File: src/rtl/onehot_pulse_decoder.sv
// ---------------------------------------------------------------------------
// onehot_pulse_decoder
//   Converts an accepted binary index into a registered one-hot strobe that is
//   held for PULSE_LEN cycles and then followed by GAP_LEN low cycles. A
//   valid/ready handshake throttles the source.
//
//   Optional feature (macro DEC_PENDING_EN): a one-entry pending slot. While a
//   pulse or gap is in progress, one request can be parked; it launches on the
//   cycle the FSM would otherwise return to IDLE, so back-to-back pulses need
//   no IDLE cycle in between. With the macro undefined, requests are only
//   taken in IDLE.
//
// Handshake: a request transfers on a rising clk edge where in_valid and
//   in_ready are both high. in_ready is decoded from registered state only and
//   never looks at in_valid; in_idx is sampled only when the transfer happens.
//
// Ports
//   clk          in   1      rising-edge clock
//   rst          in   1      asynchronous reset, active-high
//   in_valid     in   1      request valid
//   in_ready     out  1      request can be taken this cycle
//   in_idx       in   IDX_W  binary line index, sampled on accept
//   out_onehot   out  N_OUT  registered one-hot strobe (0 or exactly one bit)
//   out_active   out  1      high while a pulse is driven (|out_onehot)
//   err          out  1      registered one-cycle pulse: launched idx >= N_OUT
//   dbg_state_o  out  2      current FSM state (0=IDLE, 1=PULSE, 2=GAP)
// ---------------------------------------------------------------------------
module onehot_pulse_decoder #(
    parameter int N_OUT     = 8,
    parameter int IDX_W     = 3,
    parameter int PULSE_LEN = 4,
    parameter int GAP_LEN   = 1
) (
    input  logic             clk,
    input  logic             rst,
    input  logic             in_valid,
    output logic             in_ready,
    input  logic [IDX_W-1:0] in_idx,
    output logic [N_OUT-1:0] out_onehot,
    output logic             out_active,
    output logic             err,
    output logic [1:0]       dbg_state_o
);

    localparam int MAX_LEN = (PULSE_LEN > GAP_LEN) ?
                             ((PULSE_LEN > 2) ? PULSE_LEN : 2) :
                             ((GAP_LEN > 2) ? GAP_LEN : 2);
    localparam int CW = $clog2(MAX_LEN);

    localparam logic [CW-1:0]    PULSE_RELOAD = CW'(PULSE_LEN - 1);
    localparam logic [CW-1:0]    GAP_RELOAD   = CW'((GAP_LEN > 0) ? GAP_LEN - 1 : 0);
    // One extra bit so the range check also works when N_OUT == 2**IDX_W.
    localparam logic [IDX_W:0]   N_OUT_LIM    = (IDX_W + 1)'(N_OUT);
    localparam logic [N_OUT-1:0] LINE0        = N_OUT'(1);

    typedef enum logic [1:0] {
        IDLE  = 2'd0,
        PULSE = 2'd1,
        GAP   = 2'd2
    } state_t;

    state_t             state_q, state_d;
    logic [CW-1:0]      cnt_q, cnt_d;
    logic [N_OUT-1:0]   onehot_q, onehot_d;
    logic               err_q, err_d;

    logic               accept;
    logic               ret_idle;
    logic               launch_go;
    logic [IDX_W-1:0]   launch_idx;

`ifdef DEC_PENDING_EN
    logic               pend_full_q, pend_full_d;
    logic [IDX_W-1:0]   pend_idx_q, pend_idx_d;
    logic               accept_used;

    assign in_ready = (state_q == IDLE) | ~pend_full_q;
`else
    assign in_ready = (state_q == IDLE);
`endif

    assign accept      = in_valid & in_ready;
    assign out_onehot  = onehot_q;
    assign out_active  = |onehot_q;
    assign err         = err_q;
    assign dbg_state_o = state_q;

    always_comb begin
        state_d    = state_q;
        cnt_d      = cnt_q;
        onehot_d   = onehot_q;
        err_d      = 1'b0;
        ret_idle   = 1'b0;
        launch_go  = 1'b0;
        launch_idx = in_idx;
`ifdef DEC_PENDING_EN
        pend_full_d = pend_full_q;
        pend_idx_d  = pend_idx_q;
        accept_used = 1'b0;
`endif

        case (state_q)
            IDLE: begin
                if (accept) begin
                    launch_go = 1'b1;
`ifdef DEC_PENDING_EN
                    accept_used = 1'b1;
`endif
                end
            end
            PULSE: begin
                if (cnt_q != '0) begin
                    cnt_d = cnt_q - CW'(1);
                end else begin
                    onehot_d = '0;
                    if (GAP_LEN > 0) begin
                        state_d = GAP;
                        cnt_d   = GAP_RELOAD;
                    end else begin
                        ret_idle = 1'b1;
                    end
                end
            end
            GAP: begin
                if (cnt_q != '0) begin
                    cnt_d = cnt_q - CW'(1);
                end else begin
                    ret_idle = 1'b1;
                end
            end
            default: begin
                state_d  = IDLE;
                onehot_d = '0;
            end
        endcase

        if (ret_idle) begin
            state_d = IDLE;
            cnt_d   = '0;
`ifdef DEC_PENDING_EN
            // Parked request goes first; with an empty slot a request arriving
            // on this very cycle launches directly instead of being parked.
            if (pend_full_q) begin
                launch_go   = 1'b1;
                launch_idx  = pend_idx_q;
                pend_full_d = 1'b0;
            end else if (accept) begin
                launch_go   = 1'b1;
                accept_used = 1'b1;
            end
`endif
        end

`ifdef DEC_PENDING_EN
        if (accept && !accept_used) begin
            pend_full_d = 1'b1;
            pend_idx_d  = in_idx;
        end
`endif

        // Out-of-range indices produce only an error strobe and no pulse.
        if (launch_go) begin
            if ({1'b0, launch_idx} < N_OUT_LIM) begin
                onehot_d = LINE0 << launch_idx;
                state_d  = PULSE;
                cnt_d    = PULSE_RELOAD;
            end else begin
                onehot_d = '0;
                err_d    = 1'b1;
                state_d  = IDLE;
                cnt_d    = '0;
            end
        end
    end

    always_ff @(posedge clk or posedge rst) begin
        if (rst) begin
            state_q  <= IDLE;
            cnt_q    <= '0;
            onehot_q <= '0;
            err_q    <= 1'b0;
        end else begin
            state_q  <= state_d;
            cnt_q    <= cnt_d;
            onehot_q <= onehot_d;
            err_q    <= err_d;
        end
    end

`ifdef DEC_PENDING_EN
    always_ff @(posedge clk or posedge rst) begin
        if (rst) begin
            pend_full_q <= 1'b0;
            pend_idx_q  <= '0;
        end else begin
            pend_full_q <= pend_full_d;
            pend_idx_q  <= pend_idx_d;
        end
    end
`endif

endmodule
File: config.mk
export PLATFORM = ihp-sg13g2
export DESIGN_NAME = onehot_pulse_decoder
export DESIGN_NICKNAME = d
export VERILOG_FILES = /design/src/rtl/onehot_pulse_decoder.sv
export SDC_FILE = /design/constraint.sdc
export NUM_CORES = 1
export LEC_CHECK = 0
export BUFFER_PORTS_ARGS = -buffer_cell sg13g2_buf_2
export CORE_AREA = 17 17 80 83
export DETAILED_ROUTE_END_ITERATION = 16
export DIE_AREA = 0 0 97 100
export PLACE_DENSITY = 0.5
export SYNTH_ARGS = -nofsm -noshare
export SYNTH_HDL_FRONTEND = slang
export SYNTH_SLANG_ARGS = --single-unit
File: constraint.sdc
create_clock -name clk -period 1.23 [get_ports clk]
set_input_delay 0.123 -clock clk [delete_from_list [all_inputs] [get_ports clk]]
set_output_delay 0.123 -clock clk [all_outputs]
set_load 0.005 [all_outputs]
=== Yosys cells after proc, flatten, opt, wreduce, memory -nomap -nowiden ===
Cells that the tools add are included.

* Bits in registers: 12
* Bits of input ports: 6
* Output and inout port bits: 13
* Word-level logic and storage cells: 37

* Add/sub/neg operators: 1
* Eq/ne operators: 7
* Shift operators: 1
* Mux-type cells: 16
* Bitwise logic cells: 1
* Reductions and logical operators: 8

{| class="wikitable"
|+ Operators by type and width
! operator !! number
|-
| 2-to-1 mux 8 bit || 2
|-
| one-hot mux 8 bit (2 select lines) || 1
|-
| 2-to-1 mux 2 bit || 7
|-
| != test 4 bit (second input constant) || 2
|-
| one-hot mux 2 bit (2 select lines) || 2
|-
| OR reduction 8 bit || 1
|-
| left shift 1 x 3 -> 8 bit (first input constant) || 1
|-
| AND reduction 2 bit || 3
|-
| 2-to-1 mux 1 bit || 4
|-
| nonzero test 4 bit || 1
|-
| != test 3 x 1 -> 1 bit (second input constant) || 1
|-
| != test 3 bit (second input constant) || 1
|-
| equality test 2 x 1 -> 1 bit (second input constant) || 1
|-
| equality test 2 bit (second input constant) || 1
|-
| zero test 2 bit || 1
|-
| != test 2 x 1 -> 1 bit (second input constant) || 1
|-
| nonzero test 2 bit || 1
|-
| OR reduction 2 bit || 1
|-
| subtractor 2 x 1 -> 2 bit (second input constant) || 1
|-
| bitwise AND 1 bit || 1
|}

=== Logic depth before layout (Yosys ltp) ===
Gate-level depths: netlist (run 1).

* Depth in word-level cells: 6
* Gate-level depth with buffers: 4

=== Worst setup path before layout (run 1) ===
No wires, ideal clock.

* Path kind: register -> register
* From: reg state_q[0] (netlist: dbg_state_o[0])
* To: reg onehot_q[0] (netlist: out_onehot[0])
* Setup time: 0.127 ns
* Arrival: 0.609 ns
* Data required time: 1.103 ns
* Slack: 0.494 ns
* Stages on the path, launching flop included: 5
* Clock period less this slack: 0.736 ns
* Cells stage by stage: dfrbpq_1 -> nor2b_1 -> a22oi_1 -> buf_4 -> o21ai_1

* Cells in the longest elaborated chain, start to end: 6

{| class="wikitable"
|+ RTL lines
! what !! line !! RTL
|-
| start: declaration || 62 || <nowiki>state_t state_q, state_d;</nowiki>
|-
| start signal: assignment || 183 || <nowiki>state_q <= state_d;</nowiki>
|-
| zero test 2 bit || 79, 102 ||
|-
| bitwise AND 1 bit || 82 || <nowiki>assign accept = in_valid & in_ready;</nowiki>
|-
| 2-to-1 mux 1 bit || 104 || <nowiki>if (accept) begin</nowiki>
|-
| 2-to-1 mux 1 bit || 102 || <nowiki>case (state_q)</nowiki>
|-
| != test 3 bit (no line) or != test 2 x 1 -> 1 bit (tied branches) || n/a ||
|-
| AND reduction 2 bit (no line) || n/a ||
|-
| end signal: assignment || 185 || <nowiki>onehot_q <= onehot_d;</nowiki>
|-
| end: declaration || 64 || <nowiki>logic [N_OUT-1:0] onehot_q, onehot_d;</nowiki>
|}

Parallel ways exist; a longest one is shown, timed or not.
A chain may end at the register's enable or synchronous reset.

=== Worst setup path in the final report (run 1) ===
* From: reg state_q[0] (netlist: dbg_state_o[0])
* To: reg onehot_q[3] (netlist: out_onehot[3])

Same word-level chain as after synthesis.

==> metrics.txt, run 1 <==
wl on Metal2=1090 um; final setup fails=0; sequential element share of the synthesized area=0.537; Final Skew=0.00142 ns; clock tree buffer depth=2; Metal4 routed WL=13 um; post-DR wirelength/cell=23.0 um; nets=96; crit-path max cell delay=0.27 ns; Reg clk slew, reported paths=0.06 ns; pre-CTS setup slack=0.304 ns; post-route ant nets=0; crit path time final=0.942 ns; fraction of layout cells with a size suffix above 1=0.250; final global-route overflow total=0; setup bufs post-CTS=0; GP Congestion=0.470; power per cell area=967 mW/mm^2; final wirelength=2020 um; 1st-iter DRT viols=35; Hold Vio Cnt, Final=0; DP Area=0.00123 sq mm; io pins=19; Worst Path Required=1.26 ns; commonest non-fill, non-tap cell in the layout=buf_2; vias in the first global route=527; worst hold path type=in -> reg; Worst Path Max Fanout=8; slowest stage cell, crit path=dfrbpq_1; # Max-Cap Violations=0; via count=523; starting density of the core=0.290; Die Height=100 um; CTS root buf=buf_2; worst vdd ir=2.65 mV; RSZ-0062 raised after global routing=no; achievable frequency=1.06 GHz; status=complete, no violations; CTS tree=built; Hold Slack=0.158 ns; initial antenna violation count=0; fraction of the cycle the final worst path needs=0.766; Final Cell Area=0.00126 sq mm; Post-DP HPWL=1630 um; clock insertion delay at the later pin of the skew report=0.16 ns; clk sink count=12; cts repair resizes=0; gr usage total=0.0325; Max Slew Vio Count=0; total core area=0.00377 sq mm; CTS buffer count=3; Remaining DRCs=0; drt via density=5.94; hold_buf cts=0; number of tapcells=0; first-pass GRT wire length=3260 um; synthesized area=0.00109 sq mm; Mean Syn Cell Area=15.9 sq um; WL Metal3=918 um; crit start category=register; Synth Net Count=75; Detailed Routing Iterations Pass 1=4; Fill cells=260; Synth warnings=1; standard-cell rows=16; setup TNS=0 ns; # H-tree levels=1; Worst Path Arrival=0.97 ns; CP cell instances=nor2b_1, a22oi_1, o21ai_1; Pleak=159 nW; Max-slew headroom=0.852; Final WS setup=0.288 ns; pins over their fanout limit=0; die area=0.00970 sq mm; Area Overhead vs Synth=15.1%; # diodes=0; Layout Utilization=0.334; leading cell types in the layout, fill and taps excluded=buf_2, inv_1, dfrbpq_1; Distinct cells, synth=21; IO buf count=17; Cells after Synth=69; flops & latches, synth=12; CP endpoint kind=register; DIE WIDTH=97 um; largest net degree at the start of global routing=9; Critical Setup Path Class=reg -> reg; Worst-Margin Slew=0.372 ns
## state kept, by name, indices dropped and copies added, names as in the netlist
signal / cells
out_onehot: 8
cnt_q: 2
dbg_state_o: 2
## metal layers
layer	global-route usage	vias to the layer above	share of wire
Metal1	-	277	-
Metal2	0.0906	238	0.54
Metal3	0.0463	8	0.45
Metal4	0	0	0.0064
Metal5	0	-	0
## power by group
group	switching, mW	total [mW]	internal, mW
clock network	0.0724	0.121	0.0488
logic	0.192	0.366	0.174
registers	0.0652	0.731	0.666
total	0.329	1.22	0.889
## area by class of cell
cell class | instances | area [sq um] | share of cell area
Sequential cell | 12 | 588 | 0.467
Multi-Input combinational cell | 40 | 396 | 0.314
Timing Repair Buffer | 20 | 176 | 0.140
Clock buffer | 3 | 27.2 | 0.0216
Inverter | 12 | 65.3 | 0.0519
Tie cell | 1 | 7.26 | 0.00576
## worst max-delay path: cells and delay by family, from the launching register on
kind / cells / cell delay (ns)
AO/OA/AOI/OAI: 2 / 0.38
flip-flops: 1 / 0.27
AND/OR/NAND/NOR: 1 / 0.16
## Yosys cell counts (all sizes together)
cell	n	area (sq um)
o21ai	10	90.7
nand2b	2	18.1
buf	4	38.1
dfrbpq	12	588
nand2	1	7.26
inv	12	65.3
nand4	8	87.1
mux2	1	20.0
nor2	4	32.7
and2	1	9.07
a21oi	1	9.07
nor4	2	21.8
xnor2	1	14.5
nor2b	4	36.3
tielo	1	7.26
or2	1	9.07
a22oi	2	21.7
nor3	2	18.1
## per-stage QoR
stage	instances	power (mW)
2_1_floorplan	69	0.992
3_3_place_gp	85	1.11
3_5_place_dp	85	1.11
4_1_cts	88	1.23
5_1_grt	88	1.30
6_report	88	1.22
## cell families (layout without fill, tap and decap cells)
logic type / count (synthesis) / in the layout / share of synthesized area
XOR/XNOR: 1 / 1 / 0.0133
AND/OR/NAND/NOR: 25 / 25 / 0.219
flip-flops: 12 / 12 / 0.537
other: 1 / 1 / 0.00663
AO/OA/AOI/OAI: 13 / 13 / 0.111
multiplexers: 1 / 1 / 0.0182
buffers and inverters: 16 / 35 / 0.0945
## final timing paths
kind | from | to | slack (ns) | cells past startpoint
hold reg to reg | out_onehot[4] | out_onehot[4] | 0.32 | 2
hold / removal | in_idx[2] | out_onehot[6] | 0.16 | 3
min in group asynchronous | rst | out_onehot[2] | 0.32 | 2
setup reg to reg | dbg_state_o[0] | out_onehot[3] | 0.29 | 3
max in group asynchronous | rst | out_onehot[7] | 0.67 | 3
setup / recovery | dbg_state_o[0] | out_onehot[3] | 0.29 | 3
Power figures use the tool's default switching activity.
==> inputs of run 2 (changes only) <==
Settings changed: PLACE_DENSITY 0.5 to 0.52.
Clock period 1.23 ns to 0.8 ns, I/O delays scaled along.
==> metrics.txt, run 2 (synthesis results as in run 1) <==
status=complete, no violations; DIE WIDTH=97 um; 1st-iter DRT viols=24; Worst R2R Path Depth=4; commonest non-fill, non-tap cell in the layout=buf_2; CP startpoint=dbg_state_o[1]; # H-tree levels=1; clock insertion delay at the later pin of the skew report=0.17 ns; IO buf count=17; WL Metal3=895 um; initial antenna violation count=0; crit path to=in_ready; CTS buffer count=3; CTS tree=built; drt via density=5.58; final wirelength=2080 um; Pleak=154 nW; CP endpoint kind=primary output; wl on Metal2=1170 um; final global-route overflow total=0; largest net degree at the start of global routing=9; starting density of the core=0.290; Post-DP HPWL=1700 um; worst hold stages=3; max reg flops=8; Layout Utilization=0.366; leading cell types in the layout, fill and taps excluded=buf_2, inv_1, o21ai_1; RR Startpoint=cnt_q[1]; clk sink count=12; pins over their fanout limit=0; CTS root buf=buf_2; vias in the first global route=570; clock tree buffer depth=2; power per cell area=1500 mW/mm^2; die area=0.00970 sq mm; area occupied by multi-input gates=421 sq um; gr usage total=0.0328; standard-cell rows=16; Remaining DRCs=0; fraction of the cycle the final worst path needs=0.940; Hold Vio Cnt, Final=0; Finished Layout Cells=96; worst hold path type=in -> reg; crit path time final=0.752 ns; # Max-Cap Violations=0; post-DR wirelength/cell=21.6 um; reg-to-reg slack, setup=0.05 ns; Worst Path Arrival=0.67 ns; Metal4 routed WL=16 um; # diodes=0; top layer in use=Metal4; Max Slew Vio Count=0; Worst-Margin Slew=0.119 ns; Fill cells=259; placed cell count=91; io pins=19; worst vdd ir=5.18 mV; nets=104; RR Endpoint=out_onehot[2]; Critical Setup Path Class=reg -> out; post-route ant nets=0; Final Skew=0.00225 ns; crit start category=register; Worst Path Required=0.72 ns; via count=536; Area Overhead vs Synth=26.4%; final setup fails=0; Die Height=100 um; Overall Power=2.07 mW; pre-CTS setup slack=0.0351 ns; Detailed Routing Iterations Pass 1=4; Worst Path Max Fanout=7; Final WS setup=0.0478 ns; total core area=0.00377 sq mm; Reg area=599 sq um; RSZ-0062 raised after global routing=yes; GP Congestion=0.471; Reg clk slew, reported paths=0.07 ns; first-pass GRT wire length=3330 um; fraction of layout cells with a size suffix above 1=0.375; achievable frequency=1.33 GHz; number of tapcells=0; Max-slew headroom=0.952
==> run 2: cell types whose count changed in the layout (fill, tap and decap cells not counted), sizes merged <==
| cell | previous run | this run |
|---|---|---|
| buf | 23 | 31 |
==> run 2: worst min-delay path by stage <==
stage	from	to
floorplan	in_idx[2]	out_onehot[4]
global placement	in_idx[2]	out_onehot[4]
detailed placement	in_idx[2]	out_onehot[4]
CTS	in_idx[2]	out_onehot[4]
global route	in_idx[2]	out_onehot[4]
finish	in_idx[2]	out_onehot[4]
==> run 2: area by class of cell <==
cell class | count | area share
clock buffer | 3 | 0.0197
tie | 1 | 0.00525
multi-input combinational | 40 | 0.304
timing repair buffer | 28 | 0.190
sequential | 12 | 0.433
inverter | 12 | 0.0472
==> run 2: timing repair <==
action / in CTS / in global routing
pin swaps: 0 / 4
hold buffers: 0 / 0
endpoints found under the setup margin: 1 / 11
resized for setup: 1 / 10
setup buffers: 0 / 2
==> run 2: worst max-delay path, cell delays in order, from the launching register on <==
cell      delay [ns]
dfrbpq_2        0.22
nor2_2          0.11
buf_8           0.11
buf_2           0.07
==> run 2: where the power goes <==
group	switching, mW	total (mW)	internal, mW
clock	0.119	0.194	0.0751
sequential	0.0826	1.13	1.04
combinational	0.344	0.749	0.405
total	0.545	2.07	1.52
==> run 2: layer usage <==
metal   vias up  GRT usage
Metal1      295          -
Metal2      237     0.0916
Metal3        4     0.0463
Metal4        0          0
Metal5        -          0
==> run 2: per-stage QoR <==
stage	cell area (sq um)	hold slack, ns	TNS (ns)
after floorplan	1090	0.181	0
after global placement	1290	0.286	0
after detailed placement	1290	0.280	0
after CTS	1330	0.0962	0
after global routing	1380	0.0974	-0.0196
final	1380	0.103	0
